===== config.mk =====
export PLATFORM = ihp-sg13g2
export DESIGN_NAME = morse_player_flat
export DESIGN_NICKNAME = d
export VERILOG_FILES = /design/src/rtl/morse_player_if.sv /design/src/rtl/morse_player.sv /design/src/flat_wrapper.sv
export SDC_FILE = /design/constraint.sdc
export NUM_CORES = 1
export LEC_CHECK = 0
export BUFFER_PORTS_ARGS = -buffer_cell sg13g2_buf_1
export CAP_MARGIN = 20
export CORE_UTILIZATION = 60
export CTS_BUF_LIST = sg13g2_buf_4 sg13g2_buf_8
export DETAILED_ROUTE_END_ITERATION = 12
export GPL_TIMING_DRIVEN = 0
export PLACE_DENSITY = 0.81
export SLEW_MARGIN = 5
export SYNTH_ARGS = -nofsm -noshare
export SYNTH_HDL_FRONTEND = slang
export SYNTH_SLANG_ARGS = --single-unit

===== constraint.sdc =====
create_clock -name clk -period 3.8 [get_ports clk]
set_clock_uncertainty 0.05 [all_clocks]
set_input_delay 0.19 -clock clk [delete_from_list [all_inputs] [get_ports clk]]
set_output_delay 0.19 -clock clk [all_outputs]
set_load 0.01 [all_outputs]

===== src/rtl/morse_player_if.sv =====
// Character-in / keying-out bundle between the Morse codifier and morse_player.
// The abort signal exists only when MORSE_PLAYER_ABORT_EN is defined.
interface morse_player_if;
  // start is a single-cycle request with no ready: morse_player samples it only
  // in IDLE, busy stays high from acceptance until done, and done pulses once.
  logic       start;
  logic [4:0] morse;
  logic [4:0] display;
`ifdef MORSE_PLAYER_ABORT_EN
  logic       abort;
`endif
  logic       tone;
  logic       mark_dash;
  logic       busy;
  logic       done;
  logic [1:0] dbg_state;

`ifdef MORSE_PLAYER_ABORT_EN
  modport master (output start, morse, display, abort,
                  input  tone, mark_dash, busy, done, dbg_state);
  modport slave  (input  start, morse, display, abort,
                  output tone, mark_dash, busy, done, dbg_state);
`else
  modport master (output start, morse, display,
                  input  tone, mark_dash, busy, done, dbg_state);
  modport slave  (input  start, morse, display,
                  output tone, mark_dash, busy, done, dbg_state);
`endif
endinterface


===== src/rtl/morse_player.sv =====
// Plays one codified Morse character as timed on/off keying with standard unit timing.
// Optional MORSE_PLAYER_ABORT_EN adds an abort input that drops the character at once.
module morse_player #(
  parameter int UNIT_CYCLES = 12500000,
  parameter int CNT_W       = 26
) (
  input  logic          clk,
  input  logic          reset,
  morse_player_if.slave bus
);

  typedef enum logic [1:0] {
    IDLE  = 2'd0,
    MARK  = 2'd1,
    SPACE = 2'd2,
    LGAP  = 2'd3
  } state_t;

  localparam logic [CNT_W-1:0] DOT_LOAD  = CNT_W'(UNIT_CYCLES - 1);
  localparam logic [CNT_W-1:0] DASH_LOAD = CNT_W'(3 * UNIT_CYCLES - 1);
  localparam logic [CNT_W-1:0] GAP_LOAD  = CNT_W'(2 * UNIT_CYCLES - 1);
  localparam logic [CNT_W-1:0] CNT_ONE   = CNT_W'(1);

  state_t           r_state, w_state;
  logic [CNT_W-1:0] r_cnt,   w_cnt;
  logic [4:0]       r_pat,   w_pat;
  logic [4:0]       r_mask,  w_mask;
  logic             r_tone,  w_tone;
  logic             r_dash,  w_dash;
  logic             r_busy,  w_busy;
  logic             r_done,  w_done;
  logic             w_cnt_zero;

  assign w_cnt_zero = (r_cnt == '0);

  always_comb begin
    w_state = r_state;
    w_cnt   = r_cnt;
    w_pat   = r_pat;
    w_mask  = r_mask;
    w_tone  = r_tone;
    w_dash  = r_dash;
    w_busy  = r_busy;
    w_done  = 1'b0;

    case (r_state)
      IDLE: begin
        if (bus.start && bus.display[4]) begin
          w_pat   = bus.morse;
          w_mask  = bus.display;
          w_busy  = 1'b1;
          w_tone  = 1'b1;
          w_dash  = ~bus.morse[4];
          w_cnt   = bus.morse[4] ? DOT_LOAD : DASH_LOAD;
          w_state = MARK;
        end
      end
      MARK: begin
        if (w_cnt_zero) begin
          w_tone  = 1'b0;
          w_dash  = 1'b0;
          w_pat   = {r_pat[3:0], 1'b0};
          w_mask  = {r_mask[3:0], 1'b0};
          w_cnt   = DOT_LOAD;
          w_state = SPACE;
        end else begin
          w_cnt = r_cnt - CNT_ONE;
        end
      end
      SPACE: begin
        // The mask was already shifted on leaving MARK, so bit 4 is the next symbol.
        if (w_cnt_zero) begin
          if (r_mask[4]) begin
            w_tone  = 1'b1;
            w_dash  = ~r_pat[4];
            w_cnt   = r_pat[4] ? DOT_LOAD : DASH_LOAD;
            w_state = MARK;
          end else begin
            w_cnt   = GAP_LOAD;
            w_state = LGAP;
          end
        end else begin
          w_cnt = r_cnt - CNT_ONE;
        end
      end
      LGAP: begin
        if (w_cnt_zero) begin
          w_busy  = 1'b0;
          w_done  = 1'b1;
          w_state = IDLE;
        end else begin
          w_cnt = r_cnt - CNT_ONE;
        end
      end
      default: w_state = IDLE;
    endcase

`ifdef MORSE_PLAYER_ABORT_EN
    if (bus.abort && (r_state != IDLE)) begin
      w_state = IDLE;
      w_cnt   = '0;
      w_pat   = '0;
      w_mask  = '0;
      w_tone  = 1'b0;
      w_dash  = 1'b0;
      w_busy  = 1'b0;
      w_done  = 1'b0;
    end
`endif
  end

  always_ff @(posedge clk) begin
    if (!reset) begin
      r_state <= IDLE;
      r_cnt   <= '0;
      r_pat   <= '0;
      r_mask  <= '0;
      r_tone  <= 1'b0;
      r_dash  <= 1'b0;
      r_busy  <= 1'b0;
      r_done  <= 1'b0;
    end else begin
      r_state <= w_state;
      r_cnt   <= w_cnt;
      r_pat   <= w_pat;
      r_mask  <= w_mask;
      r_tone  <= w_tone;
      r_dash  <= w_dash;
      r_busy  <= w_busy;
      r_done  <= w_done;
    end
  end

  assign bus.tone      = r_tone;
  assign bus.mark_dash = r_dash;
  assign bus.busy      = r_busy;
  assign bus.done      = r_done;
  assign bus.dbg_state = r_state;

endmodule


===== src/flat_wrapper.sv =====
// flat-port wrapper written by rule: the top's interface ports become plain ports
module morse_player_flat 
#(
  parameter int UNIT_CYCLES = 12500000,
  parameter int CNT_W       = 26
)
  (clk, reset, bus_start, bus_morse, bus_display, bus_tone, bus_mark_dash, bus_busy, bus_done, bus_dbg_state);
  morse_player_if bus_i ();
  input  logic clk;
  input  logic reset;
  input wire logic [$bits(bus_i.start)-1:0] bus_start;
  input wire logic [$bits(bus_i.morse)-1:0] bus_morse;
  input wire logic [$bits(bus_i.display)-1:0] bus_display;
  output wire logic [$bits(bus_i.tone)-1:0] bus_tone;
  output wire logic [$bits(bus_i.mark_dash)-1:0] bus_mark_dash;
  output wire logic [$bits(bus_i.busy)-1:0] bus_busy;
  output wire logic [$bits(bus_i.done)-1:0] bus_done;
  output wire logic [$bits(bus_i.dbg_state)-1:0] bus_dbg_state;
  assign bus_i.start = bus_start;
  assign bus_i.morse = bus_morse;
  assign bus_i.display = bus_display;
  assign bus_tone = bus_i.tone;
  assign bus_mark_dash = bus_i.mark_dash;
  assign bus_busy = bus_i.busy;
  assign bus_done = bus_i.done;
  assign bus_dbg_state = bus_i.dbg_state;
  morse_player #(.UNIT_CYCLES(UNIT_CYCLES), .CNT_W(CNT_W)) u_core (.clk(clk), .reset(reset), .bus(bus_i));
endmodule

==> flow_metrics.py, run 1 <==
metrics = {
    "power_and_ir_drop": {
        "p_sw_frac": 0.215,
        "intPower_uw": 790,
        "p_switching_uw": 216,
        "max-vdd-ir-drop_mv": 3.52,
        "power.leakage_uw": 0.145,
        "p_clk_frac": 0.192,
        "sequentialPowerShare": 0.655,
        "p_comb_frac": 0.153,
        "p_per_area_mw_per_mm2": 191,
    },
    "floorplan": {
        "nWellTaps": 0,
        "die_area_sq_mm": 0.0149,
        "start_util": 0.631,
        "die_h_um": 122,
        "coreArea_sq_mm": 0.00722,
        "die_x_um": 122,
        "pin_count": 19,
        "rows": 22,
    },
    "clock_tree": {
        "cts_resized": 0,
        "holdBufCountCts": 0,
        "cts_buffers": 9,
        "cts_buffer_depth": 2,
        "cts_setup_buffers": 0,
        "clock_latency_ns": 0.23,
        "clock_sinks": 42,
        "cts_root_buffer": "buf_4",
        "clkTransAtPathRegs_ns": 0.04,
        "cts_tree": "done",
        "htreeDepth": 3,
    },
    "setup_path": {
        "endpoint_kind": "register",
        "critical_path_class": "register to register",
        "crit_start": "u_core.r_cnt[12]$_SDFFE_PN0P_",
        "reg2reg_from": "u_core.r_cnt[12]$_SDFFE_PN0P_",
        "cp_max_fo": 8,
        "worst_ep_required_time_ns": 3.86,
        "crit_arrival_ns": 2.23,
        "worst_setup_path_start_kind": "register",
    },
    "placement": {
        "dpl_cell_area_sq_mm": 0.00509,
        "io_buffers": 18,
        "dp_slack_ns": 1.67,
        "dp_hpwl_mm": 7.08,
        "gp_congestion": 0.490,
    },
    "layout": {
        "multi_input_area_sq_mm": 0.00227,
        "drive_gt1_frac": 0.0506,
        "layout_common_cells": "buf_1 (43), dfrbpq_1 (42), tiehi (42)",
        "nFillCells": 345,
        "layout_commonest_cell": "buf_1",
        "ff_latch_area_sq_mm": 0.00206,
        "syn_to_final_growth_pct": 15.2,
        "final_area_sq_mm": 0.00525,
        "num_antenna_cells": 0,
        "num-nets-final": 404,
    },
    "grt": {
        "grt_util_metal3": 0.141,
        "groute.usage.overall": 0.0896,
        "metal2_usage": 0.225,
        "grtUsagemetal4": 0.00256,
        "first_global_vias": 2447,
        "grt-ovfl-total": 0,
        "grt.busiest_layer": "Metal2",
        "grt_max_degree": 9,
        "antenna_found_initial": 0,
        "grt_first_pass_wirelength_mm": 14.7,
    },
    "logic_synthesis": {
        "syn_inst": 307,
        "synth_area_sq_mm": 0.00456,
        "ys_ff_latch": 42,
        "ys_seq_area_frac": 0.451,
        "avgSynthCellArea_sq_um": 14.9,
        "yosys_warnings": 1,
        "ys_types": 34,
    },
    "sta": {
        "timing.final.max_slew_violations": 0,
        "fin_crit_ns": 2.17,
        "tns_ns": 0,
        "layout_setup_ws_ns": 1.63,
        "drv_fanout": 0,
        "finalSetupViolations": 0,
        "rsz0062_at_grt": "false",
        "tightestPinTransition_ns": 0.355,
        "finalHoldViolations": 0,
        "period_share": 0.570,
        "worst_slew_margin_rel": 0.858,
        "max_freq_ghz": 0.461,
    },
    "route": {
        "vias_per_cell": 6.18,
        "drtPass1Iterations": 4,
        "routed_wl_mm": 9.04,
        "post_drt_wl_per_cell_um": 22.9,
        "drc": 0,
        "first_iter_violations": 137,
        "wl_metal4_um": 513,
        "wl_metal2_mm": 4.60,
        "drt.antenna.violating_nets": 0,
        "vias": 2442,
        "wl_metal3_mm": 3.93,
    },
    "status": {
        "status": "finished clean",
    },
    "run": {
        "maxCapViolCount": 0,
    },
    "hold_path": {
        "hp-start": "bus_morse[0]",
        "holdCritPathClass": "input port to register",
    },
}
state kept, by name (all words and copies together), names as in the netlist:
| name | cells |
|---|---|
| u_core.bus.dbg_state | 2 |
| u_core.bus.done | 1 |
| u_core.bus.tone | 1 |
| u_core.bus.mark_dash | 1 |
| u_core.r_cnt | 26 |
| u_core.bus.busy | 1 |
| u_core.r_pat | 5 |
| u_core.r_mask | 5 |
routing by layer:
metal,vias to the layer above,share of wire
Metal5,-,0
Metal2,1107,0.51
Metal4,0,0.057
Metal3,93,0.43
Metal1,1242,-
path summary, 6_finish.rpt:
| kind | endpoint | slack (ns) | depth (start not counted) |
|---|---|---|---|
| max | u_core.r_cnt[15]$_SDFFE_PN0P_ | 1.63 | 8 |
| min reg2reg | u_core.r_cnt[10]$_SDFFE_PN0P_ | 0.25 | 2 |
| min | u_core.r_pat[0]$_SDFFE_PN0P_ | 0.11 | 3 |
| max reg2reg | u_core.r_cnt[15]$_SDFFE_PN0P_ | 1.63 | 8 |
synth_stat cells, drive strengths merged:
library cell / instances / share of area
dfrbpq: 42 / 0.45
nor2: 36 / 0.057
o21ai: 34 / 0.068
a21oi: 29 / 0.059
nor3: 25 / 0.051
nand2: 24 / 0.038
buf: 16 / 0.033
inv: 14 / 0.017
nand3: 12 / 0.024
mux2: 10 / 0.040
nor2b: 10 / 0.020
nor4: 9 / 0.026
or2: 7 / 0.014
a221oi: 5 / 0.016
and3: 5 / 0.014
nand2b: 5 / 0.0099
a22oi: 4 / 0.0095
and2: 4 / 0.0080
nand4: 4 / 0.0096
or3: 3 / 0.0084
xnor2: 3 / 0.0096
a21o: 2 / 0.0056
and4: 1 / 0.0032
nand3b: 1 / 0.0028
or4: 1 / 0.0032
tiehi: 1 / 0.0016
critical path, cell delays in order, from the launching register on:
cell and delay (ns):
dfrbpq_1 0.23, nor4_2 0.31, nand4_1 0.36, or3_1 0.21, buf_4 0.09, buf_1 0.18
o21ai_1 0.35, a21o_1 0.15, and3_1 0.12
through the flow:
| step | cells | utilization | hold WS (ns) | power [uW] |
|---|---|---|---|---|
| global route | 395 | 0.727 | 0.110 | 1050 |
| CTS | 395 | 0.727 | 0.0969 | 1010 |
| finish | 395 | 0.727 | 0.110 | 1010 |
| global placement | 366 | 0.690 | 0.243 | 806 |
| floorplan | 348 | - | 0.221 | 771 |
| detailed placement | 380 | 0.704 | 0.244 | 816 |
kinds of logic after synthesis:
logic type,after synthesis,share of synthesized area
other,1,0.00159
flip-flops,42,0.451
AO/OA/AOI/OAI,74,0.158
AND/OR/NAND/NOR,147,0.290
multiplexers,10,0.0398
XOR/XNOR,3,0.00955
buffers and inverters,30,0.0501
power groups by stage:
stage | combinational, uW | sequential [uW] | clock [uW]
floorplan | 110 | 661 | 0
global placement | 142 | 664 | 0
detailed placement | 150 | 666 | 0
CTS | 151 | 658 | 199
global route | 171 | 661 | 215
finish | 154 | 659 | 193
final cells by class:
cell class	count	area share
Buffer	16	0.0287
Multi-Input combinational cell	234	0.431
Timing Repair Buffer	32	0.0442
Inverter	14	0.0149
Tie cell	42	0.0580
Sequential cell	42	0.392
Clock inverter	6	0.00622
Clock buffer	9	0.0249
(Power assumes the default switching activity.)
==> inputs of run 2 (changes only) <==
==> constraint.sdc (replaced) <==
create_clock -name clk -period 2.19 [get_ports clk]
set_clock_uncertainty 0.05 [all_clocks]
set_input_delay 0.1095 -clock clk [delete_from_list [all_inputs] [get_ports clk]]
set_output_delay 0.1095 -clock clk [all_outputs]
set_load 0.01 [all_outputs]
==> flow_metrics.py, run 2 (synthesis gave the netlist of run 1 again) <==
metrics = {
    "layout": {
        "nFillCells": 344,
        "num-nets-final": 407,
        "top_regs": "u_core.r_cnt (26), u_core.r_mask (5), u_core.r_pat (5)",
        "top_register": "u_core.r_cnt",
        "layout_commonest_cell": "buf_1",
        "num_antenna_cells": 0,
        "syn_to_final_growth_pct": 16.1,
        "finalNonFillerCells": 398,
        "layout_common_cells": "buf_1 (44), dfrbpq_1 (42), tiehi (42)",
        "drive_gt1_frac": 0.0553,
        "final_area_sq_mm": 0.00529,
        "largest_register_ff_count": 26,
    },
    "floorplan": {
        "start_util": 0.631,
        "die_h_um": 122,
        "die_x_um": 122,
        "nWellTaps": 0,
        "die_area_sq_mm": 0.0149,
        "rows": 22,
        "pin_count": 19,
        "coreArea_sq_mm": 0.00722,
    },
    "sta": {
        "tns_ns": 0,
        "period_share": 0.931,
        "timing.final.max_slew_violations": 0,
        "fin_crit_ns": 2.04,
        "worst_slew_margin_rel": 0.856,
        "finalSetupViolations": 0,
        "hold_ws_ns": 0.0306,
        "rsz0062_at_grt": "false",
        "tightestPinTransition_ns": 0.361,
        "finalHoldViolations": 0,
        "max_freq_ghz": 0.491,
        "drv_fanout": 0,
    },
    "setup_path": {
        "cp_max_fo": 8,
        "worst_ep_required_time_ns": 2.24,
        "worst_setup_path_start_kind": "register",
        "critical_path_class": "register to register",
        "crit_arrival_ns": 2.09,
        "endpoint_kind": "register",
    },
    "route": {
        "drc": 0,
        "routed_wl_mm": 9.14,
        "first_iter_violations": 133,
        "vias": 2477,
        "post_drt_wl_per_cell_um": 23.0,
        "drt.antenna.violating_nets": 0,
        "vias_per_cell": 6.22,
        "drtPass1Iterations": 4,
    },
    "clock_tree": {
        "clkTransAtPathRegs_ns": 0.04,
        "holdBufCountCts": 0,
        "cts_buffers": 9,
        "cts_root_buffer": "buf_4",
        "cts_tree": "done",
        "cts_buffer_depth": 2,
        "clock_latency_ns": 0.23,
        "htreeDepth": 3,
        "cts_resized": 0,
        "clock_sinks": 42,
    },
    "power_and_ir_drop": {
        "p_per_area_mw_per_mm2": 330,
        "max-vdd-ir-drop_mv": 6.11,
        "power.leakage_uw": 0.143,
    },
    "grt": {
        "grt-ovfl-total": 0,
        "antenna_found_initial": 0,
        "first_global_vias": 2447,
        "groute.usage.overall": 0.0896,
        "grt_max_degree": 9,
        "grt_first_pass_wirelength_mm": 14.7,
    },
    "placement": {
        "dpl_cell_area_sq_mm": 0.00509,
        "gp_congestion": 0.490,
        "dp_hpwl_mm": 7.08,
        "io_buffers": 18,
        "place_inst": 380,
    },
    "run": {
        "maxCapViolCount": 0,
    },
    "hold_path": {
        "holdCritPathClass": "input port to register",
    },
    "status": {
        "status": "finished clean",
    },
}
run 2: cell count changes in the layout (fill, tap and decap cells not counted):
| cell | previous run | this run |
|---|---|---|
| buf_1 | 43 | 44 |
| buf_2 | 2 | 3 |
| buf_8 | 1 | 2 |
run 2: where the power goes:
group | switching (uW) | internal (uW) | total, uW
clock | 175 | 159 | 334
sequential | 33.8 | 1110 | 1140
combinational | 166 | 105 | 271
total | 374 | 1370 | 1750
run 2: worst max-delay path: stages, from the launching register on:
cell	delay, ns
dfrbpq_1	0.23
nor4_2	0.30
nand4_1	0.35
nor3_1	0.32
buf_2	0.18
buf_1	0.17
nor3_1	0.11
xnor2_1	0.12
a21oi_1	0.08
run 2: what timing repair did:
action	4_1_cts	5_1_grt
endpoints found under the setup margin	0	19
setup buffers	0	3
hold endpoints to repair	0	0
run 2: area by class of cell:
cell class	count	area, sq um	share of cell area
Inverter	14	78.0	0.0147
Timing Repair Buffer	35	272	0.0514
Tie cell	42	305	0.0576
Clock inverter	6	32.7	0.00617
Buffer	16	151	0.0285
Multi-Input combinational cell	234	2270	0.428
Clock buffer	9	131	0.0247
Sequential cell	42	2060	0.389
run 2: metrics by stage:
stage / setup WS, ns / utilization / power (uW)
after floorplan: 0.616 / - / 1340
after global placement: 0.311 / 0.690 / 1400
after detailed placement: 0.0586 / 0.704 / 1420
after CTS: 0.0438 / 0.727 / 1750
after global routing: 0.0115 / 0.733 / 1820
final: 0.152 / 0.733 / 1750
run 2: layer usage:
layer	wire length, um	up-vias	global-route usage	share of wire
Metal1	-	1246	-	-
Metal2	4360	1097	0.225	0.48
Metal3	3930	134	0.141	0.43
Metal4	849	0	0.00256	0.093
Metal5	0	-	0	0
run 2: final timing paths:
check | from | endpoint | slack [ns] | cells past startpoint
setup / recovery | u_core.r_cnt[12]$_SDFFE_PN0P_ | u_core.r_cnt[19]$_SDFFE_PN0P_ | 0.15 | 8
hold / removal | bus_morse[0] | u_core.r_pat[0]$_SDFFE_PN0P_ | 0.03 | 3
setup reg to reg | u_core.r_cnt[12]$_SDFFE_PN0P_ | u_core.r_cnt[19]$_SDFFE_PN0P_ | 0.15 | 8
hold reg to reg | u_core.r_cnt[10]$_SDFFE_PN0P_ | u_core.r_cnt[10]$_SDFFE_PN0P_ | 0.25 | 2
==> inputs of run 3 (changes only) <==
--- a/config.mk
+++ b/config.mk
@@ -5,13 +5,13 @@
 export SDC_FILE = /design/constraint.sdc
 export NUM_CORES = 1
 export LEC_CHECK = 0
+export ABC_AREA = 1
 export BUFFER_PORTS_ARGS = -buffer_cell sg13g2_buf_1
-export CAP_MARGIN = 20
 export CORE_UTILIZATION = 60
 export CTS_BUF_LIST = sg13g2_buf_4 sg13g2_buf_8
 export DETAILED_ROUTE_END_ITERATION = 12
 export GPL_TIMING_DRIVEN = 0
-export PLACE_DENSITY = 0.81
+export PLACE_DENSITY = 0.82
 export SLEW_MARGIN = 5
 export SYNTH_ARGS = -nofsm -noshare
 export SYNTH_HDL_FRONTEND = slang
==> flow_metrics.py, run 3 <==
metrics = {
    "grt": {
        "grt-ovfl-total": 0,
        "groute.usage.overall": 0.0818,
        "first_global_vias": 2234,
        "grt_max_degree": 9,
        "antenna_found_initial": 0,
        "grt_first_pass_wirelength_mm": 13.1,
    },
    "power_and_ir_drop": {
        "max-vdd-ir-drop_mv": 3.14,
        "p_per_area_mw_per_mm2": 372,
        "sequentialPowerShare": 0.617,
        "p_comb_frac": 0.213,
        "power.leakage_uw": 0.135,
        "intPower_uw": 1500,
        "p_switching_uw": 471,
        "p_clk_frac": 0.170,
        "total_power_uw": 1970,
        "p_sw_frac": 0.239,
    },
    "placement": {
        "gp_congestion": 0.496,
        "place_inst": 378,
        "io_buffers": 18,
        "dp_hpwl_mm": 6.10,
        "dpl_cell_area_sq_mm": 0.00488,
    },
    "setup_path": {
        "reg2reg_from": "u_core.r_cnt[1]$_SDFFE_PN0P_",
        "endpoint_kind": "register",
        "cp_max_fo": 8,
        "cpMaxStageDelayCell": "dfrbpq_2",
        "reg2reg_to": "u_core.r_cnt[12]$_SDFFE_PN0P_",
        "critical_path_class": "register to register",
        "crit_arrival_ns": 2.13,
        "worst_setup_path_start_kind": "register",
        "r2r_cells": 15,
        "ff2ff_setup_slack_ns": 0.12,
        "worst_ep_required_time_ns": 2.25,
        "slowest_delay_ns": 0.20,
        "crit_start": "u_core.r_cnt[1]$_SDFFE_PN0P_",
        "worstPathCellList": "nor2_2 > nand4_1 > nor3_2 > nand4_1 > nor3_2 > nand4_1 > buf_4 > nor2_2 > nand2_2 > nor2_2 > a21oi_2 > buf_8 > buf_4 > o21ai_1 > a21oi_1",
    },
    "route": {
        "vias_per_cell": 5.70,
        "drc": 0,
        "routed_wl_mm": 8.24,
        "post_drt_wl_per_cell_um": 19.8,
        "first_iter_violations": 144,
        "vias": 2376,
        "drtPass1Iterations": 4,
        "drt.antenna.violating_nets": 0,
    },
    "sta": {
        "drv_fanout": 0,
        "tightestPinTransition_ns": 0.339,
        "timing.final.max_slew_violations": 0,
        "worst_slew_margin_rel": 0.865,
        "hold_ws_ns": 0.0197,
        "finalSetupViolations": 0,
        "finalHoldViolations": 0,
        "fin_crit_ns": 2.07,
        "tns_ns": 0,
        "max_freq_ghz": 0.483,
        "period_share": 0.945,
    },
    "layout": {
        "top_register": "u_core.r_cnt",
        "layout_common_cells": "buf_1 (52), o21ai_1 (48), a21oi_1 (46)",
        "largest_register_ff_count": 26,
        "num-nets-final": 426,
        "final_area_sq_mm": 0.00529,
        "syn_to_final_growth_pct": 21.1,
        "drive_gt1_frac": 0.0983,
        "layout_commonest_cell": "buf_1",
        "top_regs": "u_core.r_cnt (26), u_core.r_mask (5), u_core.r_pat (5)",
        "num_antenna_cells": 0,
        "finalNonFillerCells": 417,
        "nFillCells": 336,
    },
    "logic_synthesis": {
        "avgSynthCellArea_sq_um": 14.2,
        "syn_inst": 307,
        "ys_ff_latch": 42,
        "yosys.area.top_type_share": 0.471,
        "ys.flop_type": "dfrbpq_1",
        "yosys-top-cells-area": "dfrbpq_1 (47%), o21ai_1 (10%), a21oi_1 (9.6%), nand2_1 (7.0%), nor2_1 (4.5%)",
        "ys_seq_area_frac": 0.471,
        "synth_common_cells": "o21ai_1 (48), a21oi_1 (46), dfrbpq_1 (42), nand2_1 (42), inv_1 (30)",
        "ys_types": 27,
        "yosys.area.top_type": "dfrbpq_1",
        "yosysMostFrequentCell": "o21ai_1",
        "yosys_warnings": 1,
        "synth_area_sq_mm": 0.00437,
    },
    "clock_tree": {
        "htreeDepth": 3,
        "clkTransAtPathRegs_ns": 0.04,
        "clock_sinks": 42,
        "holdBufCountCts": 0,
        "cts_buffers": 9,
        "clock_latency_ns": 0.22,
        "cts_buffer_depth": 2,
        "cts_tree": "done",
        "cts_root_buffer": "buf_4",
    },
    "floorplan": {
        "coreArea_sq_mm": 0.00707,
        "die_x_um": 120,
        "pin_count": 19,
        "die_h_um": 120,
        "nWellTaps": 0,
        "die_area_sq_mm": 0.0145,
        "rows": 22,
        "start_util": 0.618,
    },
    "hold_path": {
        "hold_depth": 3,
        "holdCritPathClass": "input port to register",
        "holdPathEnd": "u_core.r_pat[0]$_SDFFE_PN0P_",
        "hp-start": "bus_morse[0]",
    },
    "run": {
        "maxCapViolCount": 0,
    },
    "status": {
        "status": "finished clean",
    },
}
run 3: final cells by class:
class | instances | area, sq um | share of cell area
Tie cell | 42 | 305 | 0.0576
Inverter | 30 | 163 | 0.0309
Buffer | 11 | 154 | 0.0292
Timing Repair Buffer | 54 | 445 | 0.0840
Clock buffer | 9 | 131 | 0.0247
Sequential cell | 42 | 2060 | 0.390
Clock inverter | 6 | 32.7 | 0.00617
Multi-Input combinational cell | 223 | 2000 | 0.378
run 3: cell families after synthesis:
group / Yosys count / synth area share
buf+inv: 41 / 0.0727
compound gates: 96 / 0.201
simple gates: 122 / 0.237
flops: 42 / 0.471
xor+xnor: 5 / 0.0166
other cells: 1 / 0.00166
run 3: how the worst max path moves through the flow:
stage | depth (start not counted) | end
5_1_grt | 15 | u_core.r_cnt[17]$_SDFFE_PN0P_
3_3_place_gp | 14 | u_core.r_cnt[10]$_SDFFE_PN0P_
3_5_place_dp | 15 | u_core.r_cnt[24]$_SDFFE_PN0P_
4_1_cts | 15 | u_core.r_cnt[8]$_SDFFE_PN0P_
2_1_floorplan | 14 | u_core.r_cnt[12]$_SDFFE_PN0P_
6_report | 15 | u_core.r_cnt[12]$_SDFFE_PN0P_
run 3: timing repair:
item,CTS,global route
setup buffers,8,16
gates resized for setup,3,11
endpoints found under the setup margin,39,38
pin swaps,5,11
cloned,0,0
run 3: critical path, delay by kind of cell, from the launching register on:
family | cells | cell delay (ns)
buffers and inverters | 3 | 0.34
flip-flops | 1 | 0.20
AO/OA/AOI/OAI | 3 | 0.31
AND/OR/NAND/NOR | 9 | 1.06
run 3: through the flow:
stage	util	setup slack (ns)
final	0.749	0.120
after global placement	0.679	-0.0946
after global routing	0.749	-0.0255
after detailed placement	0.691	-0.297
after floorplan	-	0.220
after CTS	0.724	0.00860
run 3: power by group through the flow:
stage	Combinational, uW	Sequential [uW]	Clock [uW]
after floorplan	273	1220	0
after global placement	344	1220	0
after detailed placement	367	1230	0
after CTS	386	1210	346
after global routing	468	1220	379
final	420	1220	335
run 3: metal layers:
| metal | part of all wire | track usage | routed length, um |
|---|---|---|---|
| Metal5 | 0.0079 | 0 | 65 |
| Metal2 | 0.52 | 0.214 | 4270 |
| Metal3 | 0.40 | 0.121 | 3320 |
| Metal4 | 0.071 | 0.00330 | 583 |
